===== src/rtl/vga_timing_gen_pkg.sv =====
// Shared constants, types and helpers for the VGA raster timing generator.
package vga_timing_gen_pkg;

  localparam int unsigned CNT_W     = 12;
  localparam int unsigned MAX_TOTAL = 4096;

  // Standard 640x480@60 timing set.
  localparam int unsigned VGA640_H_VIS  = 640;
  localparam int unsigned VGA640_H_FP   = 16;
  localparam int unsigned VGA640_H_SYNC = 96;
  localparam int unsigned VGA640_H_BP   = 48;
  localparam int unsigned VGA640_V_VIS  = 480;
  localparam int unsigned VGA640_V_FP   = 10;
  localparam int unsigned VGA640_V_SYNC = 2;
  localparam int unsigned VGA640_V_BP   = 33;

  typedef enum logic [1:0] {StIdle, StWait, StGrant, StRevoke} grant_state_e;

  function automatic int unsigned axis_total(input int unsigned vis, input int unsigned fp,
                                             input int unsigned sync, input int unsigned bp);
    return vis + fp + sync + bp;
  endfunction

endpackage


===== src/rtl/vga_timing_gen_if.sv =====
// Raster timing bundle: master is the generator, slave is the video/host consumer.
interface vga_timing_gen_if;
  import vga_timing_gen_pkg::*;

  logic             hostReq;
  logic             hostGrant;
  logic [CNT_W-1:0] hCount;
  logic [CNT_W-1:0] vCount;
  logic             hSync;
  logic             vSync;
  logic             vis;
  logic             frameStart;
  logic [7:0]       charCol;
  logic [7:0]       charRow;
  logic [3:0]       glyphCol;
  logic [3:0]       glyphRow;
  logic             prefetch;

  modport master (
    input  hostReq,
    output hostGrant, hCount, vCount, hSync, vSync, vis, frameStart,
           charCol, charRow, glyphCol, glyphRow, prefetch
  );

  modport slave (
    output hostReq,
    input  hostGrant, hCount, vCount, hSync, vSync, vis, frameStart,
           charCol, charRow, glyphCol, glyphRow, prefetch
  );

endinterface


===== src/rtl/vga_timing_gen_axis.sv =====
// One raster axis: wrapping counter, visible/sync decode and a one-clock delayed output stage.
module vga_axis_counter
  import vga_timing_gen_pkg::*;
#(
  parameter int unsigned TOTAL      = 800,
  parameter int unsigned VIS        = 640,
  parameter int unsigned SYNC_START = 656,
  parameter int unsigned SYNC_LEN   = 96,
  parameter bit          POL        = 1'b0
) (
  input  logic             clk,
  input  logic             rst,
  input  logic             i_en,
  output logic [CNT_W-1:0] o_cnt,
  output logic             o_wrap,
  output logic             o_vis,
  output logic [CNT_W-1:0] o_pos,
  output logic             o_sync
);

  logic [CNT_W-1:0] r_cnt;
  logic [CNT_W-1:0] r_pos;
  logic             r_sync;
  logic             w_in_sync;

  assign o_cnt     = r_cnt;
  assign o_wrap    = i_en && (r_cnt == CNT_W'(TOTAL - 1));
  assign o_vis     = 32'(r_cnt) < VIS;
  assign w_in_sync = (32'(r_cnt) >= SYNC_START) && (32'(r_cnt) < SYNC_START + SYNC_LEN);
  assign o_pos     = r_pos;
  assign o_sync    = r_sync;

  always_ff @(posedge clk or posedge rst) begin
    if (rst) begin
      r_cnt  <= '0;
      r_pos  <= '0;
      r_sync <= ~POL;
    end else begin
      if (i_en) begin
        r_cnt <= o_wrap ? '0 : r_cnt + CNT_W'(1);
      end
      r_pos  <= r_cnt;
      r_sync <= w_in_sync ? POL : ~POL;
    end
  end

endmodule


===== src/rtl/vga_timing_gen.sv =====
// Parametrised VGA raster timing generator with character coordinates, readout
// prefetch window and a vertical-blank VRAM grant for the host.
module vga_timing_gen
  import vga_timing_gen_pkg::*;
#(
  parameter int unsigned H_VIS     = VGA640_H_VIS,
  parameter int unsigned H_FP      = VGA640_H_FP,
  parameter int unsigned H_SYNC    = VGA640_H_SYNC,
  parameter int unsigned H_BP      = VGA640_H_BP,
  parameter int unsigned V_VIS     = VGA640_V_VIS,
  parameter int unsigned V_FP      = VGA640_V_FP,
  parameter int unsigned V_SYNC    = VGA640_V_SYNC,
  parameter int unsigned V_BP      = VGA640_V_BP,
  parameter bit          HSYNC_POL = 1'b0,
  parameter bit          VSYNC_POL = 1'b0,
  parameter int unsigned CHAR_W    = 8,
  parameter int unsigned CHAR_H    = 16,
  parameter int unsigned PREFETCH  = 3
) (
  input  logic              clk,
  input  logic              rst,
  vga_timing_gen_if.master  o_vga
);

  localparam int unsigned H_TOTAL = axis_total(H_VIS, H_FP, H_SYNC, H_BP);
  localparam int unsigned V_TOTAL = axis_total(V_VIS, V_FP, V_SYNC, V_BP);
  localparam int unsigned CW_LOG2 = $clog2(CHAR_W);

  if (H_TOTAL > MAX_TOTAL || V_TOTAL > MAX_TOTAL) begin : g_total_check
    $error("vga_timing_gen: H_TOTAL/V_TOTAL exceed 4096");
  end

  logic [CNT_W-1:0] w_h, w_v, w_h_pos, w_v_pos;
  logic             w_h_wrap, w_v_wrap, w_h_vis, w_v_vis, w_hsync, w_vsync;
  logic             w_vis, w_next_vis, w_pf;
  logic [3:0]       r_glyph_cnt;
  logic [7:0]       r_char_cnt;
  logic             r_vis, r_frame, r_pf;
  logic [7:0]       r_char_col, r_char_row;
  logic [3:0]       r_glyph_col, r_glyph_row;
  grant_state_e     r_state;

  vga_axis_counter #(
    .TOTAL(H_TOTAL), .VIS(H_VIS), .SYNC_START(H_VIS + H_FP), .SYNC_LEN(H_SYNC), .POL(HSYNC_POL)
  ) u_h_axis (
    .clk(clk), .rst(rst), .i_en(1'b1), .o_cnt(w_h), .o_wrap(w_h_wrap), .o_vis(w_h_vis),
    .o_pos(w_h_pos), .o_sync(w_hsync)
  );

  vga_axis_counter #(
    .TOTAL(V_TOTAL), .VIS(V_VIS), .SYNC_START(V_VIS + V_FP), .SYNC_LEN(V_SYNC), .POL(VSYNC_POL)
  ) u_v_axis (
    .clk(clk), .rst(rst), .i_en(w_h_wrap), .o_cnt(w_v), .o_wrap(w_v_wrap), .o_vis(w_v_vis),
    .o_pos(w_v_pos), .o_sync(w_vsync)
  );

  assign w_vis      = w_h_vis && w_v_vis;
  // Line V_TOTAL-1 fetches ahead for line 0 of the next frame.
  assign w_next_vis = (w_v == CNT_W'(V_TOTAL - 1)) || (32'(w_v) + 32'd1 < V_VIS);
  assign w_pf       = ((32'(w_h) >= H_TOTAL - PREFETCH) && w_next_vis) ||
                      ((32'(w_h) < H_VIS - PREFETCH) && w_v_vis);

  // Glyph/char row counters track the internal line, CHAR_H need not be a power of two.
  always_ff @(posedge clk or posedge rst) begin
    if (rst) begin
      r_glyph_cnt <= '0;
      r_char_cnt  <= '0;
    end else if (w_v_wrap) begin
      r_glyph_cnt <= '0;
      r_char_cnt  <= '0;
    end else if (w_h_wrap && w_v_vis) begin
      if (r_glyph_cnt == 4'(CHAR_H - 1)) begin
        r_glyph_cnt <= '0;
        r_char_cnt  <= r_char_cnt + 8'd1;
      end else begin
        r_glyph_cnt <= r_glyph_cnt + 4'd1;
      end
    end
  end

  always_ff @(posedge clk or posedge rst) begin
    if (rst) begin
      r_vis       <= 1'b0;
      r_frame     <= 1'b0;
      r_pf        <= 1'b0;
      r_char_col  <= '0;
      r_char_row  <= '0;
      r_glyph_col <= '0;
      r_glyph_row <= '0;
    end else begin
      r_vis       <= w_vis;
      r_frame     <= (w_h == '0) && (w_v == '0);
      r_pf        <= w_pf;
      r_char_col  <= w_vis ? 8'(w_h >> CW_LOG2) : 8'd0;
      r_glyph_col <= w_vis ? 4'(w_h & CNT_W'(CHAR_W - 1)) : 4'd0;
      r_char_row  <= w_vis ? r_char_cnt : 8'd0;
      r_glyph_row <= w_vis ? r_glyph_cnt : 4'd0;
    end
  end

  always_ff @(posedge clk or posedge rst) begin
    if (rst) begin
      r_state <= StIdle;
    end else begin
      unique case (r_state)
        StIdle:   if (o_vga.hostReq) r_state <= StWait;
        StWait: begin
          if (!o_vga.hostReq) begin
            r_state <= StIdle;
          end else if (32'(w_v) >= V_VIS && 32'(w_v) < V_TOTAL - 1) begin
            r_state <= StGrant;
          end
        end
        StGrant: begin
          if (!o_vga.hostReq) begin
            r_state <= StIdle;
          end else if (w_v == CNT_W'(V_TOTAL - 1) && w_h == '0) begin
            r_state <= StRevoke;
          end
        end
        StRevoke: if (!o_vga.hostReq) r_state <= StIdle;
        default:  r_state <= StIdle;
      endcase
    end
  end

  assign o_vga.hostGrant  = (r_state == StGrant);
  assign o_vga.hCount     = w_h_pos;
  assign o_vga.vCount     = w_v_pos;
  assign o_vga.hSync      = w_hsync;
  assign o_vga.vSync      = w_vsync;
  assign o_vga.vis        = r_vis;
  assign o_vga.frameStart = r_frame;
  assign o_vga.charCol    = r_char_col;
  assign o_vga.charRow    = r_char_row;
  assign o_vga.glyphCol   = r_glyph_col;
  assign o_vga.glyphRow   = r_glyph_row;
  assign o_vga.prefetch   = r_pf;

endmodule


===== src/flat_wrapper.sv =====
// flat-port wrapper written by rule: the top's interface ports become plain ports
module vga_timing_gen_flat import vga_timing_gen_pkg::*;
#(
  parameter int unsigned H_VIS     = VGA640_H_VIS,
  parameter int unsigned H_FP      = VGA640_H_FP,
  parameter int unsigned H_SYNC    = VGA640_H_SYNC,
  parameter int unsigned H_BP      = VGA640_H_BP,
  parameter int unsigned V_VIS     = VGA640_V_VIS,
  parameter int unsigned V_FP      = VGA640_V_FP,
  parameter int unsigned V_SYNC    = VGA640_V_SYNC,
  parameter int unsigned V_BP      = VGA640_V_BP,
  parameter bit          HSYNC_POL = 1'b0,
  parameter bit          VSYNC_POL = 1'b0,
  parameter int unsigned CHAR_W    = 8,
  parameter int unsigned CHAR_H    = 16,
  parameter int unsigned PREFETCH  = 3
)
  (clk, rst, o_vga_hostReq, o_vga_hostGrant, o_vga_hCount, o_vga_vCount, o_vga_hSync, o_vga_vSync, o_vga_vis, o_vga_frameStart, o_vga_charCol, o_vga_charRow, o_vga_glyphCol, o_vga_glyphRow, o_vga_prefetch);
  vga_timing_gen_if o_vga_i ();
  input  logic clk;
  input  logic rst;
  input wire logic [$bits(o_vga_i.hostReq)-1:0] o_vga_hostReq;
  output wire logic [$bits(o_vga_i.hostGrant)-1:0] o_vga_hostGrant;
  output wire logic [$bits(o_vga_i.hCount)-1:0] o_vga_hCount;
  output wire logic [$bits(o_vga_i.vCount)-1:0] o_vga_vCount;
  output wire logic [$bits(o_vga_i.hSync)-1:0] o_vga_hSync;
  output wire logic [$bits(o_vga_i.vSync)-1:0] o_vga_vSync;
  output wire logic [$bits(o_vga_i.vis)-1:0] o_vga_vis;
  output wire logic [$bits(o_vga_i.frameStart)-1:0] o_vga_frameStart;
  output wire logic [$bits(o_vga_i.charCol)-1:0] o_vga_charCol;
  output wire logic [$bits(o_vga_i.charRow)-1:0] o_vga_charRow;
  output wire logic [$bits(o_vga_i.glyphCol)-1:0] o_vga_glyphCol;
  output wire logic [$bits(o_vga_i.glyphRow)-1:0] o_vga_glyphRow;
  output wire logic [$bits(o_vga_i.prefetch)-1:0] o_vga_prefetch;
  assign o_vga_i.hostReq = o_vga_hostReq;
  assign o_vga_hostGrant = o_vga_i.hostGrant;
  assign o_vga_hCount = o_vga_i.hCount;
  assign o_vga_vCount = o_vga_i.vCount;
  assign o_vga_hSync = o_vga_i.hSync;
  assign o_vga_vSync = o_vga_i.vSync;
  assign o_vga_vis = o_vga_i.vis;
  assign o_vga_frameStart = o_vga_i.frameStart;
  assign o_vga_charCol = o_vga_i.charCol;
  assign o_vga_charRow = o_vga_i.charRow;
  assign o_vga_glyphCol = o_vga_i.glyphCol;
  assign o_vga_glyphRow = o_vga_i.glyphRow;
  assign o_vga_prefetch = o_vga_i.prefetch;
  vga_timing_gen #(.H_VIS(H_VIS), .H_FP(H_FP), .H_SYNC(H_SYNC), .H_BP(H_BP), .V_VIS(V_VIS), .V_FP(V_FP), .V_SYNC(V_SYNC), .V_BP(V_BP), .HSYNC_POL(HSYNC_POL), .VSYNC_POL(VSYNC_POL), .CHAR_W(CHAR_W), .CHAR_H(CHAR_H), .PREFETCH(PREFETCH)) u_core (.clk(clk), .rst(rst), .o_vga(o_vga_i));
endmodule

===== config.mk =====
export PLATFORM = ihp-sg13g2
export DESIGN_NAME = vga_timing_gen_flat
export DESIGN_NICKNAME = d
export VERILOG_FILES = /design/src/rtl/vga_timing_gen_pkg.sv /design/src/rtl/vga_timing_gen_if.sv /design/src/rtl/vga_timing_gen_axis.sv /design/src/rtl/vga_timing_gen.sv /design/src/flat_wrapper.sv
export SDC_FILE = /design/constraint.sdc
export NUM_CORES = 1
export LEC_CHECK = 0
export CAP_MARGIN = 0
export CORE_AREA = 30 30 139 142
export DETAILED_ROUTE_END_ITERATION = 8
export DIE_AREA = 0 0 169 172
export DONT_BUFFER_PORTS = 1
export PLACE_DENSITY = 0.7
export SLEW_MARGIN = 20
export SYNTH_ARGS = -nofsm -noshare
export SYNTH_HDL_FRONTEND = slang
export SYNTH_HIERARCHICAL = 1
export SYNTH_SLANG_ARGS = --single-unit

===== constraint.sdc =====
create_clock -name clk -period 2.1 [get_ports clk]
set_input_delay 0.105 -clock clk [delete_from_list [all_inputs] [get_ports clk]]
set_output_delay 0.105 -clock clk [all_outputs]
set_load 0.01 [all_outputs]

## Word-level counts from Yosys, hierarchy flattened

Index checks and enable logic that the tools add are counted.

| storage, ports and cells | value |
|---|---|
| word-level logic and storage cells | 82 |
| register bits after elaboration | 91 |

| operators by class | value |
|---|---|
| add/sub/neg operators | 5 |
| magnitude comparators | 11 |
| reductions and logical operators | 19 |
| multiplexer cells | 21 |
| equality and inequality tests | 10 |

Operator list:

| operator | number |
|---|---|
| 12-bit by 10-bit less-than comparator with 1-bit output, second input constant | 4 |
| 8-bit two-way mux | 5 |
| 32-bit by 9-bit less-than comparator with 1-bit output, second input constant | 1 |
| 12-bit by 1-bit adder with 12-bit output, second input constant | 2 |
| 12-bit by 10-bit == test with 1-bit output, second input constant | 2 |
| 12-bit by 10-bit greater-or-equal comparator with 1-bit output, second input constant | 2 |
| 12-bit by 9-bit greater-or-equal comparator with 1-bit output, second input constant | 2 |
| 12-bit zero test | 2 |
| 12-bit by 9-bit less-than comparator with 1-bit output, second input constant | 2 |
| 12-bit two-way mux | 2 |
| 4-bit two-way mux | 4 |
| 12-bit by 1-bit adder with 13-bit output, second input constant | 1 |
| 2-bit two-way mux | 6 |
| 1-bit logical AND | 10 |
| 8-bit by 1-bit adder with 8-bit output, second input constant | 1 |
| 2-bit one-hot mux with 4 select lines | 1 |
| 3-bit by 2-bit != test with 1-bit output, second input constant | 2 |
| 4-bit by 1-bit adder with 4-bit output, second input constant | 1 |
| 2-bit == test, second input constant | 2 |
| 4-bit == test, second input constant | 1 |
| 2-bit != test, second input constant | 2 |
| 4-bit AND reduction | 1 |
| 2-bit nonzero test | 2 |
| 3-bit two-way mux | 1 |
| 5 further kinds | 7 |

## Logic depth before layout (Yosys ltp)

Gate-level depths: netlist (run 1).

| logic depth | value |
|---|---|
| word-level depth | 5 |
| mapped depth | 10 |
| mapped depth without buffers | 8 |

## Cells and area by module

Netlist (run 1), hierarchy kept.

Modules (own cells, without submodules):

| module | area each (um^2) | cells an instance | seq. area each (um^2) | instances |
|---|---|---|---|---|
| vga_timing_gen | 3044.5 | 152 | 1959.6 | 1 |
| vga_axis_counter at u_core.u_h_axis | 1692.8 | 69 | 1224.7 | 1 |
| vga_axis_counter at u_core.u_v_axis | 1674.7 | 68 | 1224.7 | 1 |

## Worst setup path after synthesis (run 1)

Ideal clock, no wire load.

| path | value |
|---|---|
| path type | register to register |
| from | reg u_core.u_h_axis.r_cnt[0] (netlist: u_core/u_h_axis/o_cnt[0]) |
| to | reg u_core.r_char_cnt[7] |
| period minus slack after synthesis | 1.793 ns |
| data required time | 1.978 ns |
| buffers on the path | 2 |
| setup time | 0.122 ns |
| arrival time | 1.671 ns |
| cell stages (with the launch flop) | 11 |
| setup slack | 0.307 ns |
| cell sequence | dfrbpq_1 > and4_1 > buf_4 > nand3_1 > nor3_2 > and4_2 > and4_1 > buf_8 > nand4_1 > xor2_1 > nor2_1 |

| between the ends | value |
|---|---|
| cells in the longest elaborated chain, start to end | 4 |
| elaborated cells between the ends (all ways) | 7 |
| classes of those cells | 1 x eq/ne; 1 x mux; 5 x reduce/logical |

RTL lines:

| what | line | RTL |
|---|---|---|
| from (decl) | vga_timing_gen_axis.sv:21 | `logic [CNT_W-1:0] r_cnt;` |
| from (signal assigned) | vga_timing_gen_axis.sv:40 | `r_cnt <= o_wrap ? '0 : r_cnt + CNT_W'(1);` |
| 12-bit by 10-bit == test with 1-bit output (*) | vga_timing_gen_axis.sv:27 | `assign o_wrap = i_en && (r_cnt == CNT_W'(TOTAL - 1));` |
| via u_core.w_h_wrap | vga_timing_gen.sv:34 | `logic w_h_wrap, w_v_wrap, w_h_vis, w_v_vis, w_hsync, w_vsync;` |
| 1-bit logical AND, on equally long branches | vga_timing_gen_axis.sv:27, vga_timing_gen.sv:71 |  |
| 2-bit nonzero test (no line) | -- |  |
| 2-bit AND reduction (no line) | -- |  |
| to (signal assigned) | vga_timing_gen.sv:74 | `r_char_cnt <= r_char_cnt + 8'd1;` |
| to (decl) | vga_timing_gen.sv:37 | `logic [7:0] r_char_cnt;` |

Mark *: on every way through the listed nets, which the timed path passes. The rest lies on a longest branch.
A chain may end at the register's enable or synchronous reset.

## Final worst setup path (run 1)

Same ends and word-level chain as after synthesis.

==> qor.yml, run 1 <==
reg2reg_slack_ns: 0.31
ant_nets: 0
relSlewSlack_pct: 85.72
hpwl_um: 7707
syn_inst: 289
grt_pass1_wl_um: 15500
pin_count: 57
synthTopCellsByCount: "90 x dfrbpq_1, 31 x and2_1, 28 x nor2_1"
clk_pin_slew_ns: 0.03
coreArea_um2: 11890
slew_viol_final: 0
postLayoutCoreUtil_pct: 59.17
grt-ovfl-total: 0
num_tap_cells: 0
cts_buffers: 17
nets: 339
num_vias: 2129
setup_viol: 0
worst-setup-path-type: "reg -> reg"
critPathCaptureType: "flop"
grt_max_degree: 17
start_util_pct: 53.92
grt_pass1_vias: 2145
synth_seq_area_share_pct: 68.76
postPlaceCellArea_um2: 6579
required_ns: 2.32
synth_cell_types: 30
cts-resized-gates: 0
fin_area_um2: 7036
postCtsSetupBuffers: 0
path_max_fanout: 7
startpoint_type: "flop"
drt_iter0_drc: 94
r2r-start: "u_core/u_h_axis/o_cnt[0]"
die_w_um: 169
fmax_ghz: 0.5588
area_growth_pct: 9.734
synth_top_area_cell: "dfrbpq_1"
wl_um: 10130
cp.arrival_ns: 2.00
internal_power_w: 0.003206
clk_latency_ns: 0.34
violations: "fanout limit"
place.gp.congestion: 0.5123
status: "complete, but fails checks"
dieArea_um2: 29070
avgSynthCellArea_um2: 22.19
synth_top_flop_cell: "dfrbpq_1"
crit_start: "u_core/u_h_axis/o_cnt[0]"
tns_ns: 0
yosysWarnings: 6
totalPowerFinal_w: 0.003826
hp-class: "in -> async"
num_rows: 29
hold_viol: 0
power_frac_clock_pct: 25.8
diodes: 0
antenna_found_initial: 0
fp.dieH_um: 172
p_sw_w: 0.0006195
max-vdd-ir-drop_v: 0.007072
drc: 0
numClockSinks: 90
drive_gt1_share_pct: 6.765
dr.pass1.iters: 4
synthTopCellsByArea: "dfrbpq_1 69%, and2_1 4.4%, xor2_1 4.1%, xnor2_1 3.6%, nor2_1 3.2%"
cts_htree_levels: 4
clock_skew_ns: 0.005304
power_frac_seq_pct: 69.7
synth_most_common_cell: "dfrbpq_1"
numPortBuffers: 0
period_needed_ns: 1.789
rsz0062_at_grt: "no"
cts.root.buffer_cell: "buf_4"
tritoncts: "built"
p_sw_share_pct: 16.19
syn_area_um2: 6412
drv_cap: 0
powerDensity_nw_per_um2: 543.7
grt_util_all_layers_pct: 4.901
p_comb_share_pct: 4.5
drt-wirelength-per-cell_um: 29.78
fin_crit_sh_pct: 85.21
drv_fanout: 1
viasPerCell: 6.262
n_fill_cell: 593
synth_top_area_share_pct: 68.76
cts_max_path_buffers: 2
worstMarginPinSlew_ns: 0.3580
p_leak_nw: 342.5
ys_seq_elements: 90
==> layout by cell type, fill, tap and decap left out, types with 4 or more instances in the layout <==
| master | count |
|---|---|
| and2_1 | 31 |
| buf_1 | 29 |
| buf_8 | 16 |
| dfrbpq_1 | 90 |
| inv_1 | 17 |
| nand2_1 | 18 |
| nand2b_1 | 5 |
| nand3_1 | 13 |
| nand4_1 | 11 |
| nor2_1 | 28 |
| nor3_1 | 7 |
| nor4_1 | 5 |
| o21ai_1 | 6 |
| tiehi | 4 |
| xnor2_1 | 16 |
| xor2_1 | 18 |
==> flip-flops by register name, indices dropped and copies added (netlist names), 3 cells and up <==
signal / count
u_core/o_vga.charRow: 8
u_core/u_h_axis/o_cnt: 12
u_core/o_vga.charCol: 8
u_core/r_char_cnt: 8
u_core/r_glyph_cnt: 4
u_core/u_h_axis/o_pos: 12
u_core/u_v_axis/o_pos: 12
u_core/o_vga.glyphRow: 4
u_core/o_vga.glyphCol: 3
u_core/u_v_axis/o_cnt: 12
==> cells by family (layout without fill, tap and decap cells) <==
kind of cell / after synthesis / count (layout) / share of synthesized area [%]
other: 2 / 5 / 0.2264
buffers and inverters: 18 / 66 / 2.094
AND/OR/NAND/NOR: 134 / 134 / 19.44
XOR/XNOR: 34 / 34 / 7.697
flip-flops: 90 / 90 / 68.76
multiplexers: 1 / 1 / 0.2830
AO/OA/AOI/OAI: 10 / 10 / 1.499
==> per-stage QoR <==
step	worst slack [ns]	instances	hold slack [ns]
final	0.3106	340	0.03850
after detailed placement	0.3043	315	0.1979
after floorplan	0.3066	292	0.1915
after global placement	0.3918	315	0.1964
after CTS	0.2888	340	0.04327
after global routing	0.1794	340	0.02414
==> layer usage <==
layer | track usage, % | routed length (um) | vias up
Metal1 | - | - | 1129
Metal2 | 13.24 | 5776 | 944
Metal4 | 0 | 234 | 0
Metal3 | 7.137 | 4115 | 56
Metal5 | 0 | 0 | -
==> critical path, cell delays in order (launching register included) <==
cell and delay [ns]:
dfrbpq_1 0.25, and4_1 0.20, nand3_1 0.18, nor3_2 0.18, and4_2 0.25, and4_1 0.27
nand4_1 0.17, xor2_1 0.13, nor2_1 0.05
==> layout make-up <==
type | instances | area, um2 | area share [%]
inverter | 11 | 59.88 | 0.8510
multi-input combinational | 179 | 1854 | 26.35
timing repair buffer | 32 | 252.2 | 3.584
clock buffer | 17 | 391.9 | 5.570
sequential | 90 | 4409 | 62.66
clock inverter | 6 | 32.66 | 0.4642
tie | 5 | 36.29 | 0.5157
==> worst paths after layout <==
kind	end	depth (start not counted)
hold reg to reg	u_core/u_h_axis/o_pos[11]	0
max in group asynchronous	u_core/o_vga.charRow[7]	4
hold / removal	u_core/u_h_axis/o_cnt[9]	1
min in group clk	u_core/u_h_axis/o_pos[11]	0
setup / recovery	u_core/r_char_cnt[7]	8
setup reg to reg	u_core/r_char_cnt[7]	8
==> timing repair <==
action	CTS	global route
endpoints found under the setup margin	0	0
hold buffers	2	0
endpoints found under the hold margin	5	0
==> power by group through the flow <==
stage | registers, W | logic, W | clock network, W
after CTS | 0.00268 | 0.000173 | 0.00101
after floorplan | 0.00267 | 0.000105 | 0
final | 0.00267 | 0.000170 | 0.000988
after detailed placement | 0.00270 | 0.000167 | 0
after global placement | 0.00269 | 0.000168 | 0
after global routing | 0.00269 | 0.000189 | 0.00108
Power figures use the tool's default switching activity.
==> run 2: changes to the inputs <==
- clock period: 2.1 -> 2.2 ns (I/O delays scaled with it)
==> run 2 against run 1 <==
Against the previous run: the flow still finishes with violations (fanout limit); fmax is 4.6% lower; largest power group unchanged; design area is 0.52% lower; critical endpoint unchanged; power is 4.8% lower.
==> qor.yml, run 2 (same netlist as run 1, synthesis figures left out) <==
status: "complete, but fails checks"
violations: "fanout limit"
wl_um: 9732
grt_pass1_vias: 2124
grt_max_degree: 17
clock_skew_ns: 0.009742
viasPerCell: 6.205
numPortBuffers: 0
diodes: 0
slew_viol_final: 0
tns_ns: 0
fmax_ghz: 0.5330
die_w_um: 169
worstMarginPinSlew_ns: 0.3563
required_ns: 2.41
drive_gt1_share_pct: 7.143
drv_cap: 0
num_vias: 2085
numClockSinks: 90
grt_pass1_wl_um: 14700
p_leak_nw: 347.0
clk_pin_slew_ns: 0.03
rsz0062_at_grt: "no"
cts-resized-gates: 0
cts_max_path_buffers: 2
fp.dieH_um: 172
hold_viol: 0
cts_htree_levels: 4
critPathCaptureType: "flop"
clk_latency_ns: 0.33
path_max_fanout: 8
cts.root.buffer_cell: "buf_4"
cp.arrival_ns: 2.09
pin_count: 57
worst-setup-path-type: "reg -> reg"
max-vdd-ir-drop_v: 0.002921
n_fill_cell: 582
cts_buffers: 17
hpwl_um: 7436
grt_util_all_layers_pct: 4.642
start_util_pct: 53.92
mostFrequentLayoutCells: "90 x dfrbpq_1, 31 x and2_1, 28 x nor2_1"
grt-ovfl-total: 0
drt_iter0_drc: 102
dieArea_um2: 29070
layout_commonest_cell: "dfrbpq_1"
drt-wirelength-per-cell_um: 28.96
period_needed_ns: 1.876
hp-class: "in -> async"
powerDensity_nw_per_um2: 520.1
drv_fanout: 1
num_rows: 29
tritoncts: "built"
dr.pass1.iters: 4
ant_nets: 0
relSlewSlack_pct: 85.79
setup_viol: 0
coreArea_um2: 11890
fin_crit_sh_pct: 85.29
antenna_found_initial: 0
area_growth_pct: 9.168
postLayoutCoreUtil_pct: 58.86
nets: 335
place.gp.congestion: 0.5106
num_tap_cells: 0
drc: 0
startpoint_type: "flop"
==> run 2: cell types whose count changed in the layout (fill, tap and decap cells not counted), sizes merged <==
cell / previous run / this run
buf: 47 / 44
dlygate4sd3: 2 / 1
==> run 2: metal layers <==
layer	global-route usage, %	vias to the layer above	part of all wire (%)	wire length [um]
Metal2	12.21	940	56	5474
Metal1	-	1118	-	-
Metal5	0	-	0	0
Metal3	6.910	27	42	4090
Metal4	0.1262	0	1.7	166
==> run 2: critical path: stages, from the launching register on <==
cell and delay, ns:
dfrbpq_1 0.24, and4_1 0.20, nand3_1 0.18, nor3_2 0.28, and4_2 0.27, and4_1 0.26, nand4_1 0.15, xor2_1 0.12
nor2_1 0.05
==> run 2: area by class of cell <==
| type | instances | area [um2] | share of cell area [%] |
|---|---|---|---|
| flip-flops and latches | 90 | 4409 | 62.99 |
| multi-input cells | 179 | 1854 | 26.49 |
| clock buffers | 17 | 391.9 | 5.599 |
| repair buffers | 28 | 215.9 | 3.085 |
| inverters | 11 | 59.88 | 0.8554 |
| tie cells | 5 | 36.29 | 0.5184 |
| clock inverters | 6 | 32.66 | 0.4666 |
==> run 2: report_power, final <==
part           internal [W]  switching (W)
registers           0.00243       0.000109
logic             0.0000715      0.0000908
clock network      0.000556       0.000381
==> run 2: stage by stage <==
step	cells	total power, W	hold WS, ns	instance area [um2]	setup WS (ns)
floorplan	292	0.002648	0.1965	6434	0.4066
detailed placement	312	0.002732	0.2037	6559	0.3351
CTS	336	0.003678	0.02339	7000	0.3120
global placement	312	0.002730	0.2003	6559	0.3689
finish	336	0.003641	0.02667	7000	0.3237
global route	336	0.003754	0.01183	7000	0.1654
==> run 2: final timing paths <==
check | start | endpoint | slack [ns] | cells past startpoint
hold reg to reg | u_core/u_h_axis/o_cnt[4] | u_core/u_h_axis/o_pos[4] | 0.24 | 0
max in group asynchronous | rst | u_core/o_vga.charRow[1] | 1.54 | 4
hold / removal | rst | u_core/o_vga.frameStart | 0.03 | 1
min in group clk | u_core/u_h_axis/o_cnt[4] | u_core/u_h_axis/o_pos[4] | 0.24 | 0
setup reg to reg | u_core/u_h_axis/o_cnt[0] | u_core/r_char_cnt[7] | 0.32 | 8
setup / recovery | u_core/u_h_axis/o_cnt[0] | u_core/r_char_cnt[7] | 0.32 | 8
==> run 2: what timing repair did <==
item / 4_1_cts / 5_1_grt
hold buffers: 1 / 0
setup buffers: 0 / 0
hold endpoints to repair: 2 / 0
setup endpoints to repair: 0 / 0
==> run 3: changes to the inputs <==
- CTS_BUF_LIST: default -> sg13g2_buf_4
==> run 3 against run 2 <==
Against the previous run: the run still ends with fanout limit unresolved; register-to-register slack hardly changed; power down 8.8%; clock-buffer cell count is the same; critical path type unchanged; highest routed layer unchanged; clock skew decreased by 0.0029 ns; die area stayed put; sequential share of layout area rose by 1.3 points; sequential power barely moved; routed wire length is 0.20% lower; setup slack barely moved.
==> qor.yml, run 3 (same netlist as run 1, synthesis figures left out) <==
hold_viol: 0
status: "complete, but fails checks"
crit_start: "u_core/u_h_axis/o_cnt[0]"
dr.pass1.iters: 4
cp.arrival_ns: 2.04
grt_util_all_layers_pct: 4.662
cts_buffers: 17
mostFrequentLayoutCells: "90 x dfrbpq_1, 31 x and2_1, 28 x nor2_1"
critPathCaptureType: "flop"
fp.dieH_um: 172
place.gp.congestion: 0.5106
r2r_cells: 8
multi_input_area_um2: 1854
required_ns: 2.37
p_sw_share_pct: 16.06
grt_pass1_wl_um: 14700
p_leak_nw: 350.4
grt-ovfl-total: 0
drc: 0
numClockSinks: 90
nets: 335
r2r-start: "u_core/u_h_axis/o_cnt[0]"
cts.root.buffer_cell: "buf_4"
numPortBuffers: 0
rsz0062_at_grt: "no"
path_max_fanout: 8
internal_power_w: 0.002788
num_tap_cells: 0
num_vias: 2095
drive_gt1_share_pct: 7.143
num_rows: 29
cts_htree_levels: 4
powerDensity_nw_per_um2: 484.5
clk_pin_slew_ns: 0.05
fin_crit_sh_pct: 85.29
start_util_pct: 53.92
n_fill_cell: 593
hp-class: "in -> async"
postPlaceCellArea_um2: 6559
diodes: 0
postCtsSetupBuffers: 0
dieArea_um2: 29070
clk_latency_ns: 0.29
seqCellArea_um2: 4409
grt_pass1_vias: 2126
pin_count: 57
fin_area_um2: 6855
p_comb_share_pct: 4.9
slew_viol_final: 0
hpwl_um: 7436
ant_nets: 0
worstMarginPinSlew_ns: 0.3585
r2r-end: "u_core/r_char_cnt[7]"
area_growth_pct: 6.904
drv_fanout: 1
p_sw_w: 0.0005332
antenna_found_initial: 0
drv_cap: 0
fmax_ghz: 0.5329
period_needed_ns: 1.876
relSlewSlack_pct: 85.70
tns_ns: 0
worst-setup-path-type: "reg -> reg"
viasPerCell: 6.235
drt_iter0_drc: 110
grt_max_degree: 17
clock_skew_ns: 0.006806
coreArea_um2: 11890
setup_viol: 0
cts_max_path_buffers: 2
cts-resized-gates: 0
die_w_um: 169
power_frac_clock_pct: 18.7
drt-wirelength-per-cell_um: 28.91
tritoncts: "built"
reg2reg_slack_ns: 0.32
max-vdd-ir-drop_v: 0.003937
layout_commonest_cell: "dfrbpq_1"
wl_um: 9713
startpoint_type: "flop"
violations: "fanout limit"
power_frac_seq_pct: 76.4
[run 3: changes by cell type in the layout (fill, tap and decap cells not counted)]
cell,before,now
buf_4,1,17
buf_8,16,0
[run 3: worst max path at each step]
stage                           endpoint  slack (ns)
6_report            u_core/r_char_cnt[7]        0.32
5_1_grt        u_core/u_v_axis/o_cnt[11]        0.17
4_1_cts             u_core/r_char_cnt[7]        0.31
3_5_place_dp        u_core/r_char_cnt[7]        0.34
3_3_place_gp        u_core/r_char_cnt[7]        0.37
2_1_floorplan       u_core/r_char_cnt[7]        0.41
[run 3: repair_timing]
item	4_1_cts	5_1_grt
hold endpoints to repair	2	0
hold buffers	1	0
endpoints found under the setup margin	0	0
[run 3: final cells by class]
class	count	area share, %
flip-flops and latches	90	64.32
multi-input cells	179	27.05
clock buffers	17	3.600
repair buffers	28	3.150
inverters	11	0.8735
tie cells	5	0.5294
clock inverters	6	0.4764
[run 3: power groups by stage]
stage | sequential (W) | combinational [W] | clock, W
after global placement | 0.00257 | 0.000161 | 0
final | 0.00254 | 0.000162 | 0.000623
after detailed placement | 0.00257 | 0.000159 | 0
after CTS | 0.00254 | 0.000164 | 0.000645
after floorplan | 0.00255 | 0.000100 | 0
after global routing | 0.00255 | 0.000182 | 0.000692
[run 3: critical path, stage by stage (launching register included)]
cell and delay [ns]:
dfrbpq_1 0.25, and4_1 0.20, nand3_1 0.18, nor3_2 0.27, and4_2 0.27, and4_1 0.26
nand4_1 0.15, xor2_1 0.12, nor2_1 0.05
[run 3: layer usage]
layer | GRT usage, % | vias to the layer above | wire (um)
Metal5 | 0 | - | 0
Metal4 | 0.04733 | 0 | 165
Metal3 | 7.077 | 35 | 4127
Metal2 | 12.16 | 943 | 5420
Metal1 | - | 1117 | -
[run 3: metrics by stage]
stage | setup slack (ns) | total power, W | std cells | hold WS, ns | utilization (%)
floorplan | 0.4066 | 0.002648 | 292 | 0.1965 | -
global placement | 0.3689 | 0.002730 | 312 | 0.2003 | 55.16
detailed placement | 0.3351 | 0.002732 | 312 | 0.2037 | 55.16
CTS | 0.3091 | 0.003351 | 336 | 0.06325 | 57.64
global route | 0.1729 | 0.003424 | 336 | 0.05884 | 57.64
finish | 0.3236 | 0.003321 | 336 | 0.07365 | 57.64
